## src/rtl/num_entry.sv

```systemverilog
// ---------------------------------------------------------------------------
// num_entry
// Keypad number-entry front end for a BCD adder. Digits are typed into an
// entry register, 0xA latches the first operand, 0xD latches the second
// operand and offers both to the downstream adder with a valid/ready
// handshake. After the transfer the block holds the result operands until
// the user clears or starts typing a new number.
//
// Ports
//   i_clk        system clock, rising edge
//   i_n_reset    asynchronous active-low reset
//   i_key_valid  one-cycle strobe per debounced key press
//   i_key_code   key identity (0-9 digit, A add, C clear, D enter)
//   o_op_a       first operand, packed BCD, MS digit in top nibble
//   o_op_b       second operand, packed BCD
//   o_op_valid   operands offered to the adder (high exactly in SEND)
//   i_op_ready   adder accepts the operands
//   o_disp_bcd   digits for the display decoder
//   o_ovf        sticky flag: a digit was dropped because entry was full
//   o_state_dbg  current FSM state encoding for debug LEDs
// ---------------------------------------------------------------------------
module num_entry #(
  parameter int NDIG = 3
) (
  input  logic              i_clk,
  input  logic              i_n_reset,
  input  logic              i_key_valid,
  input  logic [3:0]        i_key_code,
  output logic [4*NDIG-1:0] o_op_a,
  output logic [4*NDIG-1:0] o_op_b,
  output logic              o_op_valid,
  input  logic              i_op_ready,
  output logic [4*NDIG-1:0] o_disp_bcd,
  output logic              o_ovf,
  output logic [1:0]        o_state_dbg
);

  localparam int W  = 4 * NDIG;
  localparam int CW = 3;
  localparam logic [CW-1:0] CNT_MAX = CW'(NDIG);

  typedef enum logic [1:0] {
    ENTER_A = 2'b00,
    ENTER_B = 2'b01,
    SEND    = 2'b10,
    HOLD    = 2'b11
  } state_t;

  state_t        r_state;
  state_t        w_stateNext;
  logic [W-1:0]  r_entry;
  logic [W-1:0]  w_entryNext;
  logic [W-1:0]  r_opA;
  logic [W-1:0]  w_opANext;
  logic [W-1:0]  r_opB;
  logic [W-1:0]  w_opBNext;
  logic [CW-1:0] r_cnt;
  logic [CW-1:0] w_cntNext;
  logic          r_ovf;
  logic          w_ovfNext;
  logic          r_opValid;

  logic          w_isDigit;
  logic          w_isAdd;
  logic          w_isClear;
  logic          w_isEnter;
  logic          w_keyNonZero;
  logic [W-1:0]  w_keyExt;
  logic [W+3:0]  w_shiftWide;
  logic [W-1:0]  w_shifted;

  // Key decode; every strobe is qualified by i_key_valid so key_code is
  // don't-care between presses.
  assign w_isDigit    = i_key_valid && (i_key_code <= 4'd9);
  assign w_isAdd      = i_key_valid && (i_key_code == 4'hA);
  assign w_isClear    = i_key_valid && (i_key_code == 4'hC);
  assign w_isEnter    = i_key_valid && (i_key_code == 4'hD);
  assign w_keyNonZero = (i_key_code != 4'h0);
  assign w_keyExt     = W'(i_key_code);

  // Shift-in goes through a wider vector so the slice stays legal even
  // when NDIG=1 (the shift path is unreachable there, but must elaborate).
  assign w_shiftWide  = {r_entry, i_key_code};
  assign w_shifted    = w_shiftWide[W-1:0];

  // Next-state and datapath decisions. Everything defaults to holding its
  // value; SEND ignores all keys so the offered operands cannot move while
  // op_valid is high.
  always_comb begin
    w_stateNext = r_state;
    w_entryNext = r_entry;
    w_cntNext   = r_cnt;
    w_opANext   = r_opA;
    w_opBNext   = r_opB;
    w_ovfNext   = r_ovf;

    case (r_state)
      ENTER_A, ENTER_B: begin
        if (w_isDigit) begin
          if (r_cnt == CNT_MAX) begin
            w_ovfNext = 1'b1;
          end else if (r_cnt == '0) begin
            // Leading zeros are swallowed so the count reflects real digits.
            if (w_keyNonZero) begin
              w_entryNext = w_keyExt;
              w_cntNext   = CW'(1);
            end
          end else begin
            w_entryNext = w_shifted;
            w_cntNext   = r_cnt + CW'(1);
          end
        end else if (w_isClear) begin
          w_entryNext = '0;
          w_cntNext   = '0;
          w_opANext   = '0;
          w_opBNext   = '0;
          w_ovfNext   = 1'b0;
          w_stateNext = ENTER_A;
        end else if (w_isAdd && (r_state == ENTER_A)) begin
          w_opANext   = r_entry;
          w_entryNext = '0;
          w_cntNext   = '0;
          w_stateNext = ENTER_B;
        end else if (w_isEnter && (r_state == ENTER_B)) begin
          w_opBNext   = r_entry;
          w_stateNext = SEND;
        end
      end

      SEND: begin
        if (i_op_ready) begin
          w_stateNext = HOLD;
        end
      end

      HOLD: begin
        if (w_isClear) begin
          w_entryNext = '0;
          w_cntNext   = '0;
          w_opANext   = '0;
          w_opBNext   = '0;
          w_ovfNext   = 1'b0;
          w_stateNext = ENTER_A;
        end else if (w_isDigit) begin
          // A digit here starts a fresh calculation immediately, so the
          // entry restarts from empty rather than from the stale operand.
          w_opANext   = '0;
          w_opBNext   = '0;
          w_ovfNext   = 1'b0;
          w_entryNext = w_keyNonZero ? w_keyExt : '0;
          w_cntNext   = w_keyNonZero ? CW'(1) : '0;
          w_stateNext = ENTER_A;
        end
      end

      default: begin
        w_stateNext = ENTER_A;
      end
    endcase
  end

  // State and datapath registers. op_valid is registered from the next
  // state so it is high exactly while the FSM sits in SEND, and the async
  // reset drops it without waiting for a clock edge.
  always_ff @(posedge i_clk or negedge i_n_reset) begin
    if (!i_n_reset) begin
      r_state   <= ENTER_A;
      r_entry   <= '0;
      r_cnt     <= '0;
      r_opA     <= '0;
      r_opB     <= '0;
      r_ovf     <= 1'b0;
      r_opValid <= 1'b0;
    end else begin
      r_state   <= w_stateNext;
      r_entry   <= w_entryNext;
      r_cnt     <= w_cntNext;
      r_opA     <= w_opANext;
      r_opB     <= w_opBNext;
      r_ovf     <= w_ovfNext;
      r_opValid <= (w_stateNext == SEND);
    end
  end

  // Display follows the digits being typed, then shows the second operand
  // once it has been committed.
  always_comb begin
    o_disp_bcd = r_entry;
    if ((r_state == SEND) || (r_state == HOLD)) begin
      o_disp_bcd = r_opB;
    end
  end

  assign o_op_a      = r_opA;
  assign o_op_b      = r_opB;
  assign o_op_valid  = r_opValid;
  assign o_ovf       = r_ovf;
  assign o_state_dbg = r_state;

endmodule

```

## config.mk

```make
export PLATFORM = ihp-sg13g2
export DESIGN_NAME = num_entry
export DESIGN_NICKNAME = d
export VERILOG_FILES = /design/src/rtl/num_entry.sv
export SDC_FILE = /design/constraint.sdc
export NUM_CORES = 1
export LEC_CHECK = 0
export BUFFER_PORTS_ARGS = -buffer_cell sg13g2_buf_4
export CAP_MARGIN = 20
export CORE_UTILIZATION = 45
export DETAILED_ROUTE_END_ITERATION = 16
export HOLD_SLACK_MARGIN = 0.15
export PLACE_DENSITY_LB_ADDON = 0.25
export SETUP_SLACK_MARGIN = 0.1
export SLEW_MARGIN = 0
export SYNTH_ARGS = -nofsm -noshare
export SYNTH_HDL_FRONTEND = slang
export SYNTH_SLANG_ARGS = --single-unit
```

## constraint.sdc

```tcl
create_clock -name i_clk -period 2.75 [get_ports i_clk]
set_input_delay 0.275 -clock i_clk [delete_from_list [all_inputs] [get_ports i_clk]]
set_output_delay 0.275 -clock i_clk [all_outputs]
set_load 0.01 [all_outputs]
```

==> results of run 1 <==
-- cell usage in the layout (no fill, tap or decap), types with 5 or more instances in the layout --
cell      synthesis  final
mux2_1           47     47
nor2_1            6      6
o21ai_1           8      8
and2_1           24     24
dfrbpq_1         43     43
buf_4             0     56
nor4_1            5      5
nand2_1           7      7
inv_1             3      8
buf_1             4     16
nor2b_1           6      6
-- critical path, cell delays in order --
cell,delay [ns]
buf_4,0.07
buf_1,0.15
nand3_1,0.17
nor3_1,0.21
nor3_1,0.07
a21oi_1,0.26
buf_1,0.29
mux2_1,0.22
-- flip-flops by register name (all words and copies together), names as in the netlist --
name,count
o_state_dbg,2
r_entry,12
o_ovf,1
o_op_valid,1
o_op_b,12
r_cnt,3
o_op_a,12
-- metrics by stage --
step                hold slack (ns)  total power [µW]  instances
finish                        0.265              1810        254
detailed placement            0.308              1570        240
CTS                           0.258              1830        254
global route                  0.244              1900        254
floorplan                     0.285              1370        187
global placement              0.302              1570        240
-- how the worst max path moves through the flow --
stage,from,endpoint,slack [ns],cells past startpoint
2_1_floorplan,i_key_code[0],r_entry[10],1.47,7
3_3_place_gp,i_key_code[3],o_op_a[6],0.93,8
3_5_place_dp,i_key_code[3],o_op_a[6],0.90,8
4_1_cts,i_key_code[3],o_op_a[6],1.14,8
5_1_grt,o_state_dbg[0],o_op_a[6],1.04,6
6_report,i_key_code[3],o_op_a[6],1.13,8
-- area by class of cell --
| class | instances | area [µm²] |
|---|---|---|
| repair buffers | 63 | 798 |
| multi-input cells | 131 | 1680 |
| fillers | 456 | 3690 |
| clock buffers | 9 | 131 |
| inverters | 3 | 16.3 |
| flip-flops and latches | 43 | 2110 |
| clock inverters | 5 | 27.2 |
-- logic make-up (layout without fill, tap and decap cells) --
family | Yosys count | in the layout
AO/OA/AOI/OAI | 17 | 17
buffers and inverters | 13 | 80
flip-flops | 43 | 43
multiplexers | 49 | 49
AND/OR/NAND/NOR | 65 | 65
-- metal layers --
metal   track usage (%)  share of wire, %  up-vias
Metal1                -                 -      824
Metal2             14.9                53      671
Metal3             9.41                44       42
Metal4           0.0866               2.6        0
Metal5                0                 0        -
-- where the power goes --
group	switching [µW]	internal, µW	total (µW)
clock network	131	125	256
registers	67.8	1010	1080
logic	187	283	470
total	385	1420	1810
==> results.sh, run 1 <==
export IMPL_outcome="complete, no violations"
export IMPL_regToRegStartpoint="o_state_dbg[0]"
export IMPL_synth_xor_area_share_pct=0
export IMPL_ys_top_cells_by_area="dfrbpq_1 54%, mux2_1 22%, and2_1 5.5%, o21ai_1 1.8%, buf_8 1.8%"
export IMPL_dr_pass1_iters=4
export IMPL_root_buffer="buf_4"
export IMPL_slew_headroom_pct=83.6
export IMPL_core_area_um2=8450
export IMPL_cp_arrival_ns=1.73
export IMPL_taps=0
export IMPL_period_share_pct=58.8
export IMPL_layout_nets=259
export IMPL_remaining_drc_errors=0
export IMPL_grt_ovfl_total=0
export IMPL_die_x_um=128
export IMPL_finalHoldViolations=0
export IMPL_syn_area_per_cell_um2=21.0
export IMPL_dieArea_um2=16500
export IMPL_cts_max_level=3
export IMPL_p_per_area_nw_per_um2=380
export IMPL_antenna_left=0
export IMPL_setup_viol=0
export IMPL_cp_max_fo=8
export IMPL_stdcell_area_um2=4760
export IMPL_synth_area_um2=3930
export IMPL_port_buffers=47
export IMPL_synth_compound_area_share_pct=4.39
export IMPL_ys_seq_area_share_pct=53.6
export IMPL_cts_tree="built"
export IMPL_antenna_found_initial=0
export IMPL_critPathRequiredTime_ns=2.86
export IMPL_vias=1537
export IMPL_ys_ff_latch=43
export IMPL_synth_mux_area_share_pct=22.7
export IMPL_synthToLayoutAreaGrowth_pct=21.1
export IMPL_grt_pass1_wl_um=10500
export IMPL_cts_sinks=43
export IMPL_timing_fmax_ghz=0.618
export IMPL_num_rows=24
export IMPL_dpl_hpwl_um=5230
export IMPL_routed_wl_um=6690
export IMPL_start_util_pct=46.5
export IMPL_synth_top_cell_area_share_pct=53.6
export IMPL_min_period_ns=1.62
export IMPL_synth_comb_area_leader="multiplexers"
export IMPL_metal4_length_um=174
export IMPL_drive_gt1_share_pct=24.8
export IMPL_finalSetupTns_ns=0
export IMPL_synth_simple_gate_area_share_pct=15.6
export IMPL_clock_path_buffers=2
export IMPL_min_path_type="in2async"
export IMPL_grt_usage_pct=5.95
export IMPL_path_clk_slew_ns=0.04
export IMPL_cts_setup_buffers=0
export IMPL_place_area_um2=4600
export IMPL_pre_cts_slack_ns=0.903
export IMPL_syn_instance_count=187
export IMPL_wl_metal2_um=3540
export IMPL_cp_end_kind="flip-flop"
export IMPL_synth_common_cells="47 x mux2_1, 43 x dfrbpq_1, 24 x and2_1"
export IMPL_grt_max_degree=9
export IMPL_die_height_um=128
export IMPL_drt_iter0_markers=52
export IMPL_path_class="in2reg"
export IMPL_peakVddDrop_mv=3.48
export IMPL_cts_resized=0
export IMPL_gp_congestion=0.491
export IMPL_timing_final_ws_setup_ns=1.13
export IMPL_synth_nets=195
export IMPL_startpoint_type="primary input"
export IMPL_cap_violations=0
export IMPL_io_pins=48
export IMPL_ys_warn_count=1
export IMPL_rsz0062_at_grt="no"
export IMPL_yosysMostFrequentCell="mux2_1"
export IMPL_skew_ns=0.00340
export IMPL_clk_latency_ns=0.22
export IMPL_wl_metal3_um=2970
export IMPL_grt_pass1_vias=1609
export IMPL_drv_slew=0
export IMPL_vias_per_cell=6.05
export IMPL_ys_flop_type="dfrbpq_1"
export IMPL_power_leakage_uw=0.262
export IMPL_rr_worst_depth=6
export IMPL_wl_per_cell_um=26.3
export IMPL_fin_util_pct=56.3
export IMPL_cts_buffers=9
export IMPL_synth_cell_type_count=29
export IMPL_n_antenna_cell=0
export IMPL_hold_buffers=0
export IMPL_worst_slew_pin_slew_ns=0.411
export IMPL_crit_reg2reg_capture="o_op_a[6]"
export IMPL_drv_fanout=0
export IMPL_ff2ff_setup_slack_ns=1.17
export IMPL_synth_top_area_cell="dfrbpq_1"
No activity file was read; power rests on OpenSTA's default activity.
==> run 2: changes to the inputs <==
clock period = 1.4 ns   (was 2.75 ns; I/O delays follow)
==> results.sh, run 2 (same netlist as run 1, synthesis figures left out) <==
export IMPL_regToRegStartpoint="o_state_dbg[1]"
export IMPL_die_height_um=128
export IMPL_startpoint_type="flip-flop"
export IMPL_path_class="reg2reg"
export IMPL_grt_max_degree=9
export IMPL_grt_usage_pct=6.02
export IMPL_grt_ovfl_total=0
export IMPL_dpl_hpwl_um=5450
export IMPL_cp_arrival_ns=1.32
export IMPL_period_share_pct=86.2
export IMPL_slew_headroom_pct=90.4
export IMPL_layout_commonest_cell="buf_4"
export IMPL_max_stage_delay_ns=0.22
export IMPL_stdcell_count=262
export IMPL_p_sw_uw=779
export IMPL_min_path_type="in2reg"
export IMPL_cpMaxStageDelayCell="dfrbpq_1"
export IMPL_synthToLayoutAreaGrowth_pct=24.4
export IMPL_cts_sinks=43
export IMPL_drive_gt1_share_pct=27.5
export IMPL_port_buffers=47
export IMPL_hp_start="i_key_code[0]"
export IMPL_peakVddDrop_mv=10.1
export IMPL_cts_buffers=9
export IMPL_path_cells="nor2b_1 > nor2b_1 > a221oi_1 > nor2_2 > buf_4 > mux2_1"
export IMPL_start_util_pct=46.5
export IMPL_grt_pass1_vias=1639
export IMPL_finalSetupTns_ns=0
export IMPL_rr_worst_depth=6
export IMPL_clk_latency_ns=0.23
export IMPL_hold_ws_ns=0.160
export IMPL_clock_path_buffers=2
export IMPL_p_per_area_nw_per_um2=738
export IMPL_crit_reg2reg_capture="r_entry[6]"
export IMPL_internal_power_uw=2830
export IMPL_antenna_left=0
export IMPL_power_leakage_uw=0.254
export IMPL_worst_slew_pin_slew_ns=0.240
export IMPL_cts_setup_buffers=0
export IMPL_power_frac_seq_pct=58.8
export IMPL_core_area_um2=8450
export IMPL_p_clk_share_pct=14.3
export IMPL_num_rows=24
export IMPL_rsz0062_at_grt="no"
export IMPL_pre_cts_slack_ns=0.0415
export IMPL_dr_pass1_iters=4
export IMPL_cp_end_kind="flip-flop"
export IMPL_cap_violations=0
export IMPL_outcome="complete, no violations"
export IMPL_setup_viol=0
export IMPL_cts_tree="built"
export IMPL_regArea_um2=2110
export IMPL_cp_max_fo=8
export IMPL_drv_fanout=0
export IMPL_antenna_found_initial=0
export IMPL_taps=0
export IMPL_multiInputGateArea_um2=1690
export IMPL_io_pins=48
export IMPL_vias=1558
export IMPL_gp_congestion=0.500
export IMPL_crit_path_frequent_cell="nor2b_1"
export IMPL_mostFrequentLayoutCells="60 x buf_4, 47 x mux2_1, 43 x dfrbpq_1"
export IMPL_drt_iter0_markers=57
export IMPL_die_x_um=128
export IMPL_skew_ns=0.00487
export IMPL_p_sw_share_pct=21.6
export IMPL_vias_per_cell=5.95
export IMPL_ff2ff_setup_slack_ns=0.19
export IMPL_layout_nets=267
export IMPL_timing_fmax_ghz=0.829
export IMPL_startpoint="o_state_dbg[1]"
export IMPL_n_antenna_cell=0
export IMPL_critPathRequiredTime_ns=1.52
export IMPL_dieArea_um2=16500
export IMPL_final_fill_count=462
export IMPL_drv_slew=0
export IMPL_p_comb_share_pct=26.9
export IMPL_path_clk_slew_ns=0.04
export IMPL_root_buffer="buf_4"
export IMPL_timing_final_ws_setup_ns=0.194
export IMPL_routed_wl_um=6870
export IMPL_dp_cells=247
export IMPL_min_period_ns=1.21
export IMPL_crit_path_end="r_entry[6]"
export IMPL_cts_max_level=3
export IMPL_finalHoldViolations=0
export IMPL_remaining_drc_errors=0
export IMPL_grt_pass1_wl_um=10700
export IMPL_wl_per_cell_um=26.2
-- run 2: critical path: cells and delay by family (launching register included) --
kind                   cells  cell delay, ns
flip-flops                 1            0.22
buffers and inverters      1            0.18
multiplexers               1            0.16
AO/OA/AOI/OAI              1            0.11
AND/OR/NAND/NOR            3            0.43
-- run 2: stage by stage --
step           power (µW)  cell area, µm²  util (%)
4_1_cts              3640            4870      57.6
2_1_floorplan        2690            3930         -
3_3_place_gp         3110            4680      55.5
5_1_grt              3780            4890      57.9
6_report             3610            4890      57.9
3_5_place_dp         3120            4680      55.5
-- run 2: layout make-up --
| type | count | area share [%] |
|---|---|---|
| Inverter | 3 | 0.334 |
| Sequential cell | 43 | 43.1 |
| Multi-Input combinational cell | 131 | 34.6 |
| Clock buffer | 9 | 2.67 |
| Timing Repair Buffer | 71 | 18.7 |
| Clock inverter | 5 | 0.557 |
-- run 2: what timing repair did --
action                                 CTS  global route
endpoints found under the hold margin    4             0
hold buffers                             1             0
setup endpoints to repair               12            28
gates resized for setup                  2             4
-- run 2: how the worst min path moves through the flow --
| stage | to | depth (start not counted) |
|---|---|---|
| 5_1_grt | o_state_dbg[1] | 3 |
| 3_5_place_dp | o_ovf | 2 |
| 2_1_floorplan | o_op_a[0] | 0 |
| 6_report | o_state_dbg[1] | 3 |
| 4_1_cts | o_state_dbg[1] | 3 |
| 3_3_place_gp | o_ovf | 2 |
-- run 2: per-layer routing --
metal / global-route usage [%] / routed length (µm) / share of wire [%]
Metal2: 15.6 / 3800 / 55
Metal3: 9.19 / 2990 / 44
Metal5: 0 / 0 / 0
Metal4: 0 / 81 / 1.2
-- run 2: power groups by stage --
stage	Clock, µW	Sequential (µW)	Combinational [µW]
6_report	517	2120	972
5_1_grt	581	2150	1050
4_1_cts	533	2130	982
3_5_place_dp	0	2150	971
3_3_place_gp	0	2150	958
2_1_floorplan	0	2130	554
==> run 3: changes to the inputs <==
HOLD_SLACK_MARGIN = default   (was 0.15)
clock period = 1.3 ns   (was 1.4 ns; I/O delays follow)
==> results.sh, run 3 (same netlist as run 1, synthesis figures left out) <==
export IMPL_outcome="complete, no violations"
export IMPL_cp_end_kind="output pin"
export IMPL_path_buf_inv=3
export IMPL_dr_pass1_iters=4
export IMPL_n_antenna_cell=0
export IMPL_drt_iter0_markers=70
export IMPL_cpMaxStageDelayCell="dfrbpq_2"
export IMPL_routed_wl_um=6740
export IMPL_regArea_um2=2110
export IMPL_max_stage_delay_ns=0.22
export IMPL_drv_fanout=0
export IMPL_remaining_drc_errors=0
export IMPL_core_area_um2=8450
export IMPL_place_area_um2=4710
export IMPL_dpl_hpwl_um=5380
export IMPL_multiInputGateArea_um2=1680
export IMPL_metal4_length_um=76
export IMPL_vias_per_cell=5.78
export IMPL_slew_headroom_pct=89.1
export IMPL_wl_metal3_um=2990
export IMPL_dieArea_um2=16500
export IMPL_wl_per_cell_um=25.0
export IMPL_dp_cells=253
export IMPL_mostFrequentLayoutCells="59 x buf_4, 47 x mux2_1, 42 x dfrbpq_1"
export IMPL_path_cells="buf_4 > buf_4 > mux2_1 > buf_4"
export IMPL_fin_util_pct=58.0
export IMPL_hold_ws_ns=0.107
export IMPL_grt_max_degree=9
export IMPL_finalSetupTns_ns=0
export IMPL_die_x_um=128
export IMPL_critPathRequiredTime_ns=1.17
export IMPL_crit_path_frequent_cell="buf_4"
export IMPL_start_util_pct=46.5
export IMPL_power_leakage_uw=0.251
export IMPL_finalHoldViolations=0
export IMPL_gp_congestion=0.486
export IMPL_setup_viol=0
export IMPL_startpoint_type="flip-flop"
export IMPL_drive_gt1_share_pct=26.8
export IMPL_min_path_type="in2async"
export IMPL_num_rows=24
export IMPL_worst_slew_pin_slew_ns=0.273
export IMPL_cap_violations=0
export IMPL_layout_nets=274
export IMPL_antenna_found_initial=0
export IMPL_cts_buffers=9
export IMPL_taps=0
export IMPL_grt_usage_pct=5.97
export IMPL_grt_ovfl_total=0
export IMPL_p_per_area_nw_per_um2=793
export IMPL_port_buffers=47
export IMPL_final_fill_count=470
export IMPL_cts_sinks=43
export IMPL_grt_pass1_vias=1697
export IMPL_skew_ns=0.00591
export IMPL_hold_buffers=0
export IMPL_clk_latency_ns=0.22
export IMPL_timing_fmax_ghz=0.900
export IMPL_grt_pass1_wl_um=10700
export IMPL_antenna_left=0
export IMPL_stdcell_count=269
export IMPL_cts_tree="built"
export IMPL_peakVddDrop_mv=8.16
export IMPL_rsz0062_at_grt="no"
export IMPL_io_pins=48
export IMPL_die_height_um=128
export IMPL_layout_commonest_cell="buf_4"
export IMPL_drv_slew=0
export IMPL_vias=1554
export IMPL_root_buffer="buf_4"
export IMPL_period_share_pct=85.4
export IMPL_stdcell_area_um2=4900
export IMPL_min_period_ns=1.11
export IMPL_path_clk_slew_ns=0.05
export IMPL_clock_path_buffers=2
export IMPL_synthToLayoutAreaGrowth_pct=24.7
export IMPL_cp_arrival_ns=0.98
export IMPL_cp_max_fo=8
export IMPL_cp_top_family="buffers and inverters"
export IMPL_cts_max_level=3
export IMPL_path_class="reg2out"
export IMPL_wl_metal2_um=3670
## run 3: worst register-to-register path, delay by kind of cell (launching register included)
kind / cells / stage delay [ns]
and+or+nand+nor: 2 / 0.29
muxes: 1 / 0.19
buffers and inverters: 1 / 0.18
AOI/OAI and AO/OA: 1 / 0.09
DFF: 1 / 0.22
## run 3: layer usage
layer | track usage [%] | up-vias | share of wire, %
Metal5 | 0 | - | 0
Metal2 | 14.7 | 684 | 55
Metal3 | 9.76 | 13 | 44
Metal1 | - | 857 | -
Metal4 | 0 | 0 | 1.1
## run 3: what timing repair did
item	4_1_cts	5_1_grt
pin swaps	0	1
gates resized for setup	3	4
setup endpoints to repair	8	27
gates cloned	0	0
setup buffers	0	2
## run 3: final cells by class
cell class	count	area share, %
Sequential cell	43	43.0
Multi-Input combinational cell	131	34.3
Timing Repair Buffer	78	19.1
Clock buffer	9	2.67
Clock inverter	5	0.556
Inverter	3	0.333
## run 3: power breakdown
part	switching, µW	total [µW]	internal (µW)
combinational	408	1040	637
sequential	141	2290	2150
clock	287	552	266
## run 3: path summary, 6_finish.rpt
kind	startpoint	endpoint	slack [ns]	depth (start not counted)
worst min register to register	o_ovf	o_ovf	0.32	2
worst max register to register	o_state_dbg[0]	o_op_a[11]	0.20	5
max in group asynchronous	i_n_reset	o_op_a[9]	0.81	3
min in group i_clk	i_key_code[0]	o_state_dbg[1]	0.13	3
worst min-delay path	i_n_reset	r_entry[6]	0.11	1
worst max-delay path	o_state_dbg[1]	o_disp_bcd[0]	0.19	4
## run 3: metrics by stage
step	worst slack (ns)	power, µW
after floorplan	0.103	2890
after global placement	0.0915	3340
after detailed placement	0.0882	3360
after CTS	0.101	3910
after global routing	0.109	4070
final	0.189	3890
